--- src/rtl/ps2_rx_ctrl.sv ---
// rtl/ps2_rx_ctrl.sv - PS/2 receive controller: synchroniser, frame FSM with watchdog, scancode FIFO, register slave
module ps2_rx_ctrl #(
  parameter int FIFO_DEPTH     = 8,
  parameter int TIMEOUT_CYCLES = 100000
) (
  input  logic       clk,
  input  logic       reset_n,
  input  logic       s_cs_n,
  input  logic [1:0] s_address,
  input  logic       s_read,
  output logic [7:0] s_readdata,
  input  logic       s_write,
  input  logic [7:0] s_writedata,
  output logic       irq,
  input  logic       kc,
  input  logic       kd
);

  localparam int PTR_W = (FIFO_DEPTH > 1) ? $clog2(FIFO_DEPTH) : 1;
  localparam int CNT_W = PTR_W + 1;
  localparam int WD_W  = ($clog2(TIMEOUT_CYCLES) < 1) ? 1 : $clog2(TIMEOUT_CYCLES);
  localparam logic [WD_W-1:0]  WD_MAX   = WD_W'(TIMEOUT_CYCLES - 1);
  localparam logic [CNT_W-1:0] CNT_FULL = CNT_W'(FIFO_DEPTH);

  typedef enum logic [1:0] {ST_IDLE, ST_DATA, ST_PARITY, ST_STOP} state_t;

  // Synchronisers reset high so the line looks idle and no fall is seen after reset
  logic kc_s1, kc_s2, kc_prev, kd_s1, kd_s2;
  logic fall;

  always_ff @(posedge clk or negedge reset_n) begin
    if (!reset_n) begin
      kc_s1   <= 1'b1;
      kc_s2   <= 1'b1;
      kc_prev <= 1'b1;
      kd_s1   <= 1'b1;
      kd_s2   <= 1'b1;
    end else begin
      kc_s1   <= kc;
      kc_s2   <= kc_s1;
      kc_prev <= kc_s2;
      kd_s1   <= kd;
      kd_s2   <= kd_s1;
    end
  end

  assign fall = kc_prev & ~kc_s2;

  state_t            state, state_n;
  logic [7:0]        shift_reg;
  logic [2:0]        bitcnt;
  logic              parity_bit;
  logic [WD_W-1:0]   wd_cnt;
  logic              shift_en, bit_clr, par_cap, wd_clr, wd_inc;
  logic              frame_good, set_perr, set_ferr;

  logic              enable, irq_en;
  logic              ovf_flag, perr_flag, ferr_flag;
  logic [PTR_W-1:0]  wr_ptr, rd_ptr;
  logic [CNT_W-1:0]  count;
  logic [7:0]        mem [FIFO_DEPTH];
  logic              not_empty, full, pop, push, ovf_set;
  logic              bus_sel, wr_status, wr_ctrl;
  logic              unused_wdata;

  always_comb begin
    state_n    = state;
    shift_en   = 1'b0;
    bit_clr    = 1'b0;
    par_cap    = 1'b0;
    wd_clr     = 1'b0;
    wd_inc     = 1'b0;
    frame_good = 1'b0;
    set_perr   = 1'b0;
    set_ferr   = 1'b0;
    if (!enable) begin
      state_n = ST_IDLE;
      wd_clr  = 1'b1;
    end else if (state == ST_IDLE) begin
      wd_clr = 1'b1;
      if (fall) begin
        if (!kd_s2) begin
          state_n = ST_DATA;
          bit_clr = 1'b1;
        end else begin
          set_ferr = 1'b1;
        end
      end
    end else if (!fall) begin
      if (wd_cnt == WD_MAX) begin
        state_n  = ST_IDLE;
        set_ferr = 1'b1;
        wd_clr   = 1'b1;
      end else begin
        wd_inc = 1'b1;
      end
    end else begin
      wd_clr = 1'b1;
      case (state)
        ST_DATA: begin
          shift_en = 1'b1;
          if (bitcnt == 3'd7) state_n = ST_PARITY;
        end
        ST_PARITY: begin
          par_cap = 1'b1;
          state_n = ST_STOP;
        end
        default: begin
          state_n = ST_IDLE;
          if (!kd_s2)                        set_ferr   = 1'b1;
          else if (^{shift_reg, parity_bit}) frame_good = 1'b1;
          else                               set_perr   = 1'b1;
        end
      endcase
    end
  end

  always_ff @(posedge clk or negedge reset_n) begin
    if (!reset_n) begin
      state      <= ST_IDLE;
      shift_reg  <= 8'h00;
      bitcnt     <= 3'd0;
      parity_bit <= 1'b0;
      wd_cnt     <= '0;
    end else begin
      state <= state_n;
      if (bit_clr)       bitcnt <= 3'd0;
      else if (shift_en) bitcnt <= bitcnt + 3'd1;
      if (shift_en) shift_reg  <= {kd_s2, shift_reg[7:1]};
      if (par_cap)  parity_bit <= kd_s2;
      if (wd_clr)      wd_cnt <= '0;
      else if (wd_inc) wd_cnt <= wd_cnt + 1'b1;
    end
  end

  assign bus_sel   = ~s_cs_n;
  assign wr_status = bus_sel & s_write & (s_address == 2'd1);
  assign wr_ctrl   = bus_sel & s_write & (s_address == 2'd2);
  assign not_empty = (count != '0);
  assign full      = (count == CNT_FULL);
  assign pop       = bus_sel & s_read & (s_address == 2'd0) & not_empty;
  // A pop on the same edge frees the slot, so a full FIFO still accepts the byte
  assign push      = frame_good & (~full | pop);
  assign ovf_set   = frame_good & full & ~pop;
  assign unused_wdata = ^s_writedata[7:5];

  always_ff @(posedge clk) begin
    if (push) mem[wr_ptr] <= shift_reg;
  end

  always_ff @(posedge clk or negedge reset_n) begin
    if (!reset_n) begin
      wr_ptr    <= '0;
      rd_ptr    <= '0;
      count     <= '0;
      enable    <= 1'b1;
      irq_en    <= 1'b1;
      ovf_flag  <= 1'b0;
      perr_flag <= 1'b0;
      ferr_flag <= 1'b0;
      irq       <= 1'b0;
    end else begin
      if (push) wr_ptr <= wr_ptr + 1'b1;
      if (pop)  rd_ptr <= rd_ptr + 1'b1;
      if (push && !pop)      count <= count + 1'b1;
      else if (pop && !push) count <= count - 1'b1;
      if (wr_ctrl) begin
        enable <= s_writedata[0];
        irq_en <= s_writedata[1];
      end
      ovf_flag  <= (ovf_flag  & ~(wr_status & s_writedata[2])) | ovf_set;
      perr_flag <= (perr_flag & ~(wr_status & s_writedata[3])) | set_perr;
      ferr_flag <= (ferr_flag & ~(wr_status & s_writedata[4])) | set_ferr;
      irq <= irq_en & (not_empty | ovf_flag | perr_flag | ferr_flag);
    end
  end

  always_comb begin
    s_readdata = 8'h00;
    case (s_address)
      2'd0:    s_readdata = not_empty ? mem[rd_ptr] : 8'h00;
      2'd1:    s_readdata = {3'b000, ferr_flag, perr_flag, ovf_flag, full, not_empty};
      2'd2:    s_readdata = {6'b000000, irq_en, enable};
      default: s_readdata = 8'(count);
    endcase
  end

endmodule

--- config.mk ---
export PLATFORM = asap7
export DESIGN_NAME = ps2_rx_ctrl
export DESIGN_NICKNAME = d
export VERILOG_FILES = /design/src/rtl/ps2_rx_ctrl.sv
export SDC_FILE = /design/constraint.sdc
export NUM_CORES = 1
export LEC_CHECK = 0
export BUFFER_PORTS_ARGS = -buffer_cell BUFx2_ASAP7_75t_R
export CAP_MARGIN = 10
export CORE_AREA = 1 1 14.6 14.8
export CORNER = TC
export DETAILED_ROUTE_END_ITERATION = 6
export DIE_AREA = 0 0 15.6 15.8
export PLACE_DENSITY_LB_ADDON = 0.05
export SLEW_MARGIN = 20
export SYNTH_ARGS = -nofsm -noshare
export SYNTH_HDL_FRONTEND = slang
export SYNTH_SLANG_ARGS = --single-unit
--- constraint.sdc ---
# times in ps, capacitances in fF
create_clock -name clk -period 560 [get_ports clk]
set_input_delay 28 -clock clk [delete_from_list [all_inputs] [get_ports clk]]
set_output_delay 28 -clock clk [all_outputs]
set_load 1 [all_outputs]
# Word level (Yosys, flattened, before mapping)
# Memories as Yosys holds them, arrays and structs flattened.
# Cells that the tools add are included.
[word_totals]
in_bits = 17
mem_bits_rw = 64
mem_count = 1
ff_bits = 52
[classes]
add_sub_neg = 6
eq_ne = 11
bitwise_logic = 31
reduce_logical = 13
muxes = 56
[memory_table]
columns = ["name", "depth", "word_bits", "read_ports", "rd_ports_with_merged_regs", "write_ports", "line_no", "source"]
rows = [
  ["mem", 8, 8, 1, 0, 1, "61", "logic [7:0] mem [FIFO_DEPTH];"],
]
[ops]
columns = ["op", "count"]
rows = [
  ["1-bit two-way mux", 40],
  ["17-bit two-way mux", 2],
  ["8-bit one-hot mux with 3 select lines", 1],
  ["17-bit by 1-bit adder with 17-bit output (second input constant)", 1],
  ["1-bit AND", 17],
  ["17-bit equality test (second input constant)", 1],
  ["2-bit two-way mux", 7],
  ["3-bit by 1-bit adder with 3-bit output (second input constant)", 3],
  ["9-bit XOR reduction", 1],
  ["4-bit two-way mux", 2],
  ["8-bit two-way mux", 1],
  ["1-bit inverter", 7],
  ["1-bit bitwise OR", 7],
  ["3-bit two-way mux", 2],
  ["3-bit != test (second input constant)", 2],
  ["2-bit nonzero test", 3],
  ["5-bit != test (second input constant)", 1],
  ["4-bit by 1-bit adder with 4-bit output (second input constant)", 1],
  ["2-bit by 1-bit equality test with 1-bit output (second input constant)", 2],
  ["2-bit equality test (second input constant)", 2],
  ["4-bit equality test (second input constant)", 1],
  ["2-bit logical NOT", 2],
  ["2-bit one-hot mux with 2 select lines", 1],
  ["4-bit AND reduction", 1],
  ["7 further kinds", 9],
]

# Depth between registers and ports, before layout
# Gate-level depths: netlist of the first run.
[depth]
word_depth = 12
mapped_depth = 11

# Worst setup path after synthesis of the first run
# OpenSTA, ideal clock, no wires.
[synth_path]
path_type = "reg-to-reg"
start = "register count[0]"
end = "register count[2]"
setup_ps = 21.2
path_stages_with_launch = 12
path_buffers = 1
required_ps = 538.8
slack_ps = 154.5
t_arrival_ps = 384.3
period_less_slack_ps = 405.5
cell_sequence = "DFFASRHQNx1 -> AND4x1 -> OR5x1 -> BUFx2 -> NAND2x1 -> OR4x1 -> NAND2x1 -> FAx1 -> INVx1 -> OR5x1 -> AND3x1 -> AO221x1"
[synth_between]
elab_chain_cells = 7
word_cells_on_any_way = 15
[synth_lines]
columns = ["item", "line_no", "source"]
rows = [
  ["start: declaration", "60", "logic [CNT_W-1:0] count;"],
  ["start signal: assignment", "165", "if (push && !pop) count <= count + 1'b1;"],
  ["start signal: assignment", "166", "else if (pop && !push) count <= count - 1'b1;"],
  ["4-bit nonzero test / 4-bit equality test (equally long branches)", "139, 140", ""],
  ["1-bit AND / 1-bit inverter (equally long branches)", "141, 143", ""],
  ["1-bit bitwise OR", "143", "assign push = frame_good & (~full | pop);"],
  ["1-bit AND", "143", ""],
  ["1-bit logical NOT", "166", ""],
  ["1-bit logical AND", "166", ""],
  ["2-bit nonzero test (no line)", "--", ""],
]
# Parallel ways exist; a longest one is shown, timed or not. The select of a mux whose other input is x is not followed.
# A chain may end at the register's enable or synchronous reset.

# Final worst setup path of the first run
[layout_path]
start = "register rd_ptr[1]"
end = "output s_readdata[1]"
[layout_between]
elab_chain_cells = 3
[layout_lines]
columns = ["item", "line_no", "source"]
rows = [
  ["start: declaration", "59", "logic [PTR_W-1:0] wr_ptr, rd_ptr;"],
  ["start signal: assignment", "164", "if (pop) rd_ptr <= rd_ptr + 1'b1;"],
  ["memory 8 x 8 bit", "--", ""],
  ["8-bit two-way mux", "181", "2'd0: s_readdata = not_empty ? mem[rd_ptr] : 8'h00;"],
  ["8-bit one-hot mux with 3 select lines", "180", "case (s_address)"],
  ["end: declaration", "11", "output logic [7:0] s_readdata,"],
]
# No other way between the ends.

==> impl_metrics.toml, run 1 <==
[timing]
min_period_over_period = 0.858
timing.final.crit_period_ps = 480
grt_setup_unrepaired = "no"
relSlewSlack = 0.478
hold_violations = 0
skew_ps = 5.27
worst_pin_slew_ps = 167
max_freq_mhz = 2080
fin_tns_setup_ps = 0
drv_slew = 0
setup_viol = 0

[global_route]
grt_max_degree = 67
grt_pass1_wl_um = 3000
globalRouteOverflowTotal = 0
grtUsageTotal = 0.0964
via_count_of_the_first_global_routing_pass = 5951

[placement]
gpl_wtd_cong = 0.562
io_buffer_count = 22
detailedPlacementHpwl_um = 1280

[power]
power_leakage_nw = 87.1
ir_drop_mv = 8.54
power_density_nw_per_um2 = 8450
total_power_mw = 0.854

[clocking]
post_cts_resized = 0
cts_made_buffers = 17
worstSkewPairLatency_ps = 83
root_buffer = "BUFx4_ASAP7_75t_R"
cts_tree = "done"
clock_sinks = 116
ctsHtreeMaxLevel = 4
cts-root-to-sink-buffers = 2
clkTransAtPathRegs_ps = 15

[die]
row_count = 50
top_ports = 26
design.die.area_sq_um = 246
core_region_area_sq_um = 183
die_w_um = 15.6
start_util = 0.492
die_h_um = 15.8

[cells_and_area]
antennaDiodeCount = 0
util_after_layout = 0.553
commonest_cells_after_routing_fill_and_taps_aside = "INVx1_ASAP7_75t_R (78), DFFHQNx1_ASAP7_75t_R (64), NAND2x1_ASAP7_75t_R (59)"
mostFrequentLayoutCell = "INVx1_ASAP7_75t_R"
multiInputGateArea_sq_um = 44.5
num-nets-final = 755
final_layout_size_suffix_gt1_frac = 0.293
regArea_sq_um = 38.4
area.growth.synth_to_final_pct = 12.3
n_fill_cell = 960
largest_register_ff_count = 64

[job]
max_cap_violations = 0

[critical_path]
timing.critical_path.required_ps = 532
worstSetupPathType = "reg2out"
timing.reg2reg.worst_path_depth = 6
path_max_fanout = 18
timing.critical_path.arrival_ps = 452
start_kind = "flop"
critical_path.endpoint_type = "output pin"
setup.reg_to_reg.worst_slack_ps = 100
worstReg2RegEnd = "mem[6][1]"
timing.rr.start = "count[0]"

[drt]
drc_errors = 0
wirelength_um = 1910
drt_first_iter_violations = 230
vias = 6580
ant_nets = 0
dr.pass1.iters = 4
routedWlPerCell_um = 2.25
via_count_normalized_by_instance_count = 7.74

[logic_synthesis]
synth.ff_latch_count = 116
synth_area_per_cell_sq_um = 0.136
netlist_instances = 664
synthesis.area_sq_um = 90.1
netlist-cell-type-count = 32
ys.warnings.count = 1
seq_area_frac_synth = 0.426

[worst_hold_path]
hold_class = "in2async"

[outcome]
status = "complete, no violations"
cells by family (layout without fill, tap and decap cells):
family / Yosys count / in the layout / synth area share
compound gates: 148 / 148 / 0.184
other cells: 1 / 52 / 0.000486
buf+inv: 129 / 164 / 0.0793
xor+xnor: 21 / 21 / 0.0374
simple gates: 248 / 248 / 0.271
fa+ha+maj: 1 / 1 / 0.00227
flops: 116 / 116 / 0.426
area by class of cell:
cell class | instances | area share
multi-input cells | 418 | 0.440
flip-flops and latches | 116 | 0.379
clock buffers | 27 | 0.0516
repair buffers | 54 | 0.0401
inverters | 78 | 0.0337
well taps | 100 | 0.0288
tie cells | 52 | 0.0225
clock inverters | 5 | 0.00360
worst max-delay path by stage:
stage / startpoint / endpoint / depth (start not counted)
2_1_floorplan: count[0] / count[2] / 11
3_3_place_gp: count[0] / mem[6][3] / 6
3_5_place_dp: count[0] / mem[6][1] / 6
4_1_cts: rd_ptr[1] / s_readdata[1] / 6
5_1_grt: rd_ptr[1] / s_readdata[1] / 6
6_report: rd_ptr[1] / s_readdata[1] / 6
metal layers:
metal  wire length (um)  global-route usage  up-vias
M7                    0                   0        -
M4                  159              0.0234       44
M6                    0                   0        0
M5                   34              0.0223        0
M3                  963               0.195      374
M2                  753               0.229     3665
M1                    -                   -     2497
timing repair:
action,4_1_cts,5_1_grt
setup endpoints to repair,0,0
setup buffers,0,0
hold buffers,24,4
hold endpoints to repair,40,3
per-stage QoR:
stage	hold WS (ps)	std cells	area, sq um	setup WS [ps]
2_1_floorplan	1.33	715	92.3	154
4_1_cts	0.147	846	101	79.3
3_3_place_gp	33.6	790	93.5	114
6_report	7.69	850	101	79.7
5_1_grt	4.91	850	101	58.4
3_5_place_dp	33.5	790	93.5	107
critical path, cell delays in order, from the launching register on:
cell and delay [ps]:
DFFASRHQNx1_ASAP7_75t_R 106, INVx1_ASAP7_75t_R 80, OA211x2_ASAP7_75t_R 72, OR3x1_ASAP7_75t_R 33, AND3x1_ASAP7_75t_R 21, AO221x1_ASAP7_75t_R 31
BUFx2_ASAP7_75t_R 20
Yosys cell counts, drive strengths merged:
master | number | area [sq um]
INV | 78 | 3.41
DFFHQN | 64 | 18.7
NAND2 | 59 | 5.16
DFFASRHQN | 52 | 19.7
OA21 | 52 | 5.31
BUF | 51 | 3.73
OR5 | 46 | 5.37
OA211 | 34 | 3.97
OR3 | 33 | 2.89
AND5 | 30 | 3.50
AOI21 | 30 | 3.50
AND3 | 26 | 2.27
AND2 | 18 | 1.57
AO21 | 12 | 1.05
XNOR2 | 12 | 1.92
OR4 | 10 | 1.02
XOR2 | 9 | 1.44
AND4 | 8 | 0.816
NOR2 | 8 | 0.700
OAI21 | 7 | 0.816
OR2 | 7 | 0.612
AO221 | 6 | 0.875
AO32 | 3 | 0.350
NOR3 | 2 | 0.321
AO31 | 1 | 0.233
AO33 | 1 | 0.146
AOI211 | 1 | 0.175
AOI22 | 1 | 0.146
FA | 1 | 0.204
NAND3 | 1 | 0.160
TIEHI | 1 | 0.0437
report_power, final:
group	leakage (nW)	internal, mW	switching, mW	total (mW)
Combinational	56.8	0.0803	0.210	0.290
Sequential	22.2	0.239	0.0297	0.269
Clock	8.07	0.193	0.103	0.296
No activity file was read; power rests on OpenSTA's default activity.
==> run 2, diff against run 1 <==
==> constraint.sdc (replaced) <==
# times in ps, capacitances in fF
create_clock -name clk -period 410 [get_ports clk]
set_input_delay 20.5 -clock clk [delete_from_list [all_inputs] [get_ports clk]]
set_output_delay 20.5 -clock clk [all_outputs]
set_load 1 [all_outputs]
==> impl_metrics.toml, run 2 (same netlist as run 1, synthesis figures left out) <==
[critical_path]
critical_path.max_stage_delay_ps = 75
start_kind = "flop"
slowest_stage = "OR5x1_ASAP7_75t_R"
path_max_fanout = 7
timing.critical_path.required_ps = 483
crit_path_cell_trace = "AND4x1 > OR5x1 > NAND3x1 > OR3x1 > NAND2x1 > FAx1 > INVx1 > OR5x1 > AND3x1 > AO221x1"
timing.critical_path.arrival_ps = 473
critical_path.endpoint_type = "flop"
critical_path.most_common_cell = "OR5x1_ASAP7_75t_R"
worstSetupPathType = "reg2reg"

[placement]
post-place-cells = 814
dpl_cell_area_sq_um = 95.6
detailedPlacementHpwl_um = 1320
io_buffer_count = 22
gpl_wtd_cong = 0.566
dp_slack_ps = 20.3

[drt]
drt_first_iter_violations = 111
wirelength_um = 1910
wire_length_on_m4_um = 129
m3_length_um = 976
wl_m2_um = 764
via_count_normalized_by_instance_count = 7.67
routedWlPerCell_um = 2.19
ant_nets = 0
drc_errors = 0
routed.top_layer = "M5"
dr.pass1.iters = 4
vias = 6692

[clocking]
clkTransAtPathRegs_ps = 14
root_buffer = "BUFx4_ASAP7_75t_R"
cts_made_buffers = 17
clock_sinks = 116
postCtsSetupBuffers = 0
cts-root-to-sink-buffers = 2
post_cts_resized = 0
ctsHtreeMaxLevel = 4
cts_tree = "done"
cts.hold.buffers_added = 28
worstSkewPairLatency_ps = 82

[timing]
worst_pin_slew_ps = 165
grt_setup_unrepaired = "no"
fin_worst_hold_slack_ps = 6.97
skew_ps = 5.37
max_freq_mhz = 2500
hold_violations = 0
drv_slew = 0
timing.final.crit_period_ps = 400
postLayoutSetupSlackWorst_ps = 10.5
setup_viol = 0
fin_tns_setup_ps = 0
relSlewSlack = 0.485
min_period_over_period = 0.975

[cells_and_area]
mostFrequentLayoutCell = "INVx1_ASAP7_75t_R"
util_after_layout = 0.559
antennaDiodeCount = 0
multiInputGateArea_sq_um = 44.5
area.growth.synth_to_final_pct = 13.5
final_layout_size_suffix_gt1_frac = 0.313
regArea_sq_um = 38.4
num-nets-final = 779
commonest_cells_after_routing_fill_and_taps_aside = "INVx1_ASAP7_75t_R (78), DFFHQNx1_ASAP7_75t_R (64), NAND2x1_ASAP7_75t_R (59), BUFx2_ASAP7_75t_R (59)"
n_fill_cell = 996
non_filler_cells_final = 872
layout.cell_area.non_filler_sq_um = 102
largest_register_ff_count = 64

[job]
max_cap_violations = 0

[die]
start_util = 0.492
design.die.area_sq_um = 246
die_h_um = 15.8
core_region_area_sq_um = 183
row_count = 50
top_ports = 26
die_w_um = 15.6

[power]
total_power_mw = 1.22
power_density_nw_per_um2 = 11900
ir_drop_mv = 6.15
power_leakage_nw = 89.2

[global_route]
grtUsageTotal = 0.0959
via_count_of_the_first_global_routing_pass = 6004
grt_pass1_wl_um = 2980
globalRouteOverflowTotal = 0
grt_max_degree = 67

[worst_hold_path]
hold_class = "in2reg"

[outcome]
status = "complete, no violations"
## run 2: cell count changes in the layout (fill, tap and decap cells not counted)
cell / previous run / this run
BUFx3_ASAP7_75t_R: 3 / 27
BUFx2_ASAP7_75t_R: 53 / 59
INVx3_ASAP7_75t_R: 5 / 0
BUFx24_ASAP7_75t_R: 2 / 0
BUFx10_ASAP7_75t_R: 18 / 17
## run 2: critical path, delay by kind of cell (launching register included)
kind	cells	cell delay (ps)
flops	1	65
simple gates	7	247
compound gates	1	30
fa+ha+maj	1	27
buf+inv	1	21
## run 2: final cells by class
class | instances | share of cell area
well taps | 100 | 0.0285
clock buffers | 30 | 0.0448
tie cells | 52 | 0.0222
repair buffers | 78 | 0.0602
multi-input cells | 418 | 0.436
flip-flops and latches | 116 | 0.375
inverters | 78 | 0.0334
## run 2: worst paths after layout
| path | startpoint | to | slack (ps) | cells past startpoint |
|---|---|---|---|---|
| min in group asynchronous | reset_n | ferr_flag | 18 | 6 |
| max | count[3] | count[2] | 10 | 10 |
| min reg2reg | kd_s1 | kd_s2 | 48 | 1 |
| min | s_writedata[4] | ferr_flag | 7 | 5 |
| max in group asynchronous | reset_n | wr_ptr[1] | 321 | 6 |
| max reg2reg | count[3] | count[2] | 10 | 10 |
## run 2: metal layers
layer  track usage  vias up
M6               0        0
M5          0.0264        0
M4          0.0176       40
M2           0.221     3762
M7               0        -
M1               -     2543
M3           0.201      347
## run 2: where the power goes
| part | total (mW) | internal (mW) | switching, mW |
|---|---|---|---|
| clock | 0.342 | 0.214 | 0.128 |
| sequential | 0.349 | 0.327 | 0.0219 |
| combinational | 0.531 | 0.165 | 0.365 |
==> run 3, diff against run 2 <==
==> constraint.sdc (replaced) <==
# times in ps, capacitances in fF
create_clock -name clk -period 349 [get_ports clk]
set_input_delay 17.45 -clock clk [delete_from_list [all_inputs] [get_ports clk]]
set_output_delay 17.45 -clock clk [all_outputs]
set_load 1 [all_outputs]
==> impl_metrics.toml, run 3 (same netlist as run 1, synthesis figures left out) <==
[outcome]
status = "complete, but fails checks"
violations = "negative setup slack"

[critical_path]
critical_path.endpoint_type = "flop"
critical_path.max_stage_delay_ps = 63
crit_path_cell_trace = "AND4x2 > OR5x2 > NAND3x1 > OR3x1 > NAND2x1 > FAx1 > INVx1 > OR5x1 > AND3x1 > AO221x1"
timing.critical_path.arrival_ps = 461
start_kind = "flop"
path_max_fanout = 7
worstSetupPathType = "reg2reg"
setup.reg_to_reg.worst_slack_ps = -27
timing.critical_path.required_ps = 434
slowest_stage = "OR5x2_ASAP7_75t_R"

[drt]
via_count_normalized_by_instance_count = 7.63
routedWlPerCell_um = 2.25
wirelength_um = 2090
dr.pass1.iters = 6
vias = 7096
ant_nets = 0
drt_first_iter_violations = 182
drc_errors = 0

[cells_and_area]
antennaDiodeCount = 0
largest_register_ff_count = 64
n_fill_cell = 953
final_layout_size_suffix_gt1_frac = 0.389
commonest_cells_after_routing_fill_and_taps_aside = "INVx1_ASAP7_75t_R (77), DFFHQNx1_ASAP7_75t_R (64), BUFx3_ASAP7_75t_R (63)"
multiInputGateArea_sq_um = 47.6
mostFrequentLayoutCell = "INVx1_ASAP7_75t_R"
non_filler_cells_final = 930
area.growth.synth_to_final_pct = 25.0
num-nets-final = 835
util_after_layout = 0.616
regArea_sq_um = 38.4

[clocking]
root_buffer = "BUFx4_ASAP7_75t_R"
clkTransAtPathRegs_ps = 13
ctsHtreeMaxLevel = 4
cts_tree = "done"
cts_made_buffers = 17
cts-root-to-sink-buffers = 2
clock_sinks = 116
worstSkewPairLatency_ps = 90

[global_route]
globalRouteOverflowTotal = 0
grt_pass1_wl_um = 3200
grt_max_degree = 60
via_count_of_the_first_global_routing_pass = 6343
grtUsageTotal = 0.103

[job]
max_cap_violations = 0

[worst_hold_path]
hold_class = "in2reg"

[power]
power_density_nw_per_um2 = 17400
ir_drop_mv = 11.4
power_leakage_nw = 106

[placement]
post-place-cells = 845
gpl_wtd_cong = 0.589
detailedPlacementHpwl_um = 1390
io_buffer_count = 22
dp_slack_ps = -30.3

[timing]
postLayoutSetupSlackWorst_ps = -27.0
relSlewSlack = 0.464
timing.final.crit_period_ps = 376
grt_setup_unrepaired = "yes"
worst_pin_slew_ps = 171
max_freq_mhz = 2660
setup_viol = 40
fin_tns_setup_ps = -523
drv_slew = 0
min_period_over_period = 1.08
skew_ps = 13.5
hold_violations = 0

[die]
core_region_area_sq_um = 183
die_h_um = 15.8
top_ports = 26
design.die.area_sq_um = 246
start_util = 0.492
die_w_um = 15.6
row_count = 50
run 3: cell count changes in the layout (fill, tap and decap cells not counted), moves of 2 or more:
cell,before,now
BUFx6f_ASAP7_75t_R,1,10
AND4x2_ASAP7_75t_R,0,4
BUFx12f_ASAP7_75t_R,0,6
AND5x2_ASAP7_75t_R,0,14
OR4x2_ASAP7_75t_R,0,2
NAND2x2_ASAP7_75t_R,0,2
BUFx10_ASAP7_75t_R,17,22
AND4x1_ASAP7_75t_R,8,5
AND5x1_ASAP7_75t_R,30,16
OR4x1_ASAP7_75t_R,10,8
BUFx4f_ASAP7_75t_R,3,6
BUFx3_ASAP7_75t_R,27,63
NAND2x1_ASAP7_75t_R,59,57
BUFx2_ASAP7_75t_R,59,55
run 3: where the power goes:
group	switching, mW	internal [mW]	total (mW)
clock network	0.159	0.304	0.463
logic	0.575	0.519	1.09
registers	0.0208	0.384	0.404
run 3: worst paths after layout:
check / from / to / depth (start not counted)
max in group asynchronous: reset_n / wr_ptr[1] / 6
min: s_cs_n / enable / 5
min in group asynchronous: reset_n / ferr_flag / 6
max reg2reg: count[2] / count[2] / 10
max: count[2] / count[2] / 10
min reg2reg: kd_s1 / kd_s2 / 1
run 3: layout make-up:
type                            count  area share
Multi-Input combinational cell    420       0.423
Sequential cell                   116       0.341
Timing Repair Buffer              132       0.112
Clock buffer                       32      0.0479
Inverter                           78      0.0304
Tap cell                          100      0.0259
Tie cell                           52      0.0202
run 3: routing by layer:
metal | vias up | track usage | wire length, um
M4 | 48 | 0.0283 | 160
M5 | 0 | 0.0305 | 48
M1 | 2660 | - | -
M2 | 3998 | 0.234 | 812
M3 | 390 | 0.209 | 1070
M7 | - | 0 | 0
M6 | 0 | 0 | 0
run 3: metrics by stage:
| step | cell area, sq um | hold slack, ps | power, mW |
|---|---|---|---|
| 2_1_floorplan | 92.5 | -9.22 | 0.946 |
| 3_3_place_gp | 98.6 | 23.0 | 1.11 |
| 3_5_place_dp | 98.6 | 23.0 | 1.11 |
| 4_1_cts | 108 | 0.349 | 1.60 |
| 5_1_grt | 113 | 0.961 | 2.00 |
| 6_report | 113 | 3.57 | 1.96 |
run 3: critical path, delay by kind of cell (launching register included):
family	cells	cell delay, ps
buffers and inverters	1	20
DFF	1	61
and+or+nand+nor	7	231
AOI/OAI and AO/OA	1	30
adders and majority gates	1	26
run 3: repair_timing:
action / CTS / global route
hold buffers: 29 / 4
endpoints found under the setup margin: 68 / 77
endpoints found under the hold margin: 42 / 4
pin swaps: 12 / 24
cloned: 3 / 3
gates resized for setup: 25 / 34
setup buffers: 4 / 11
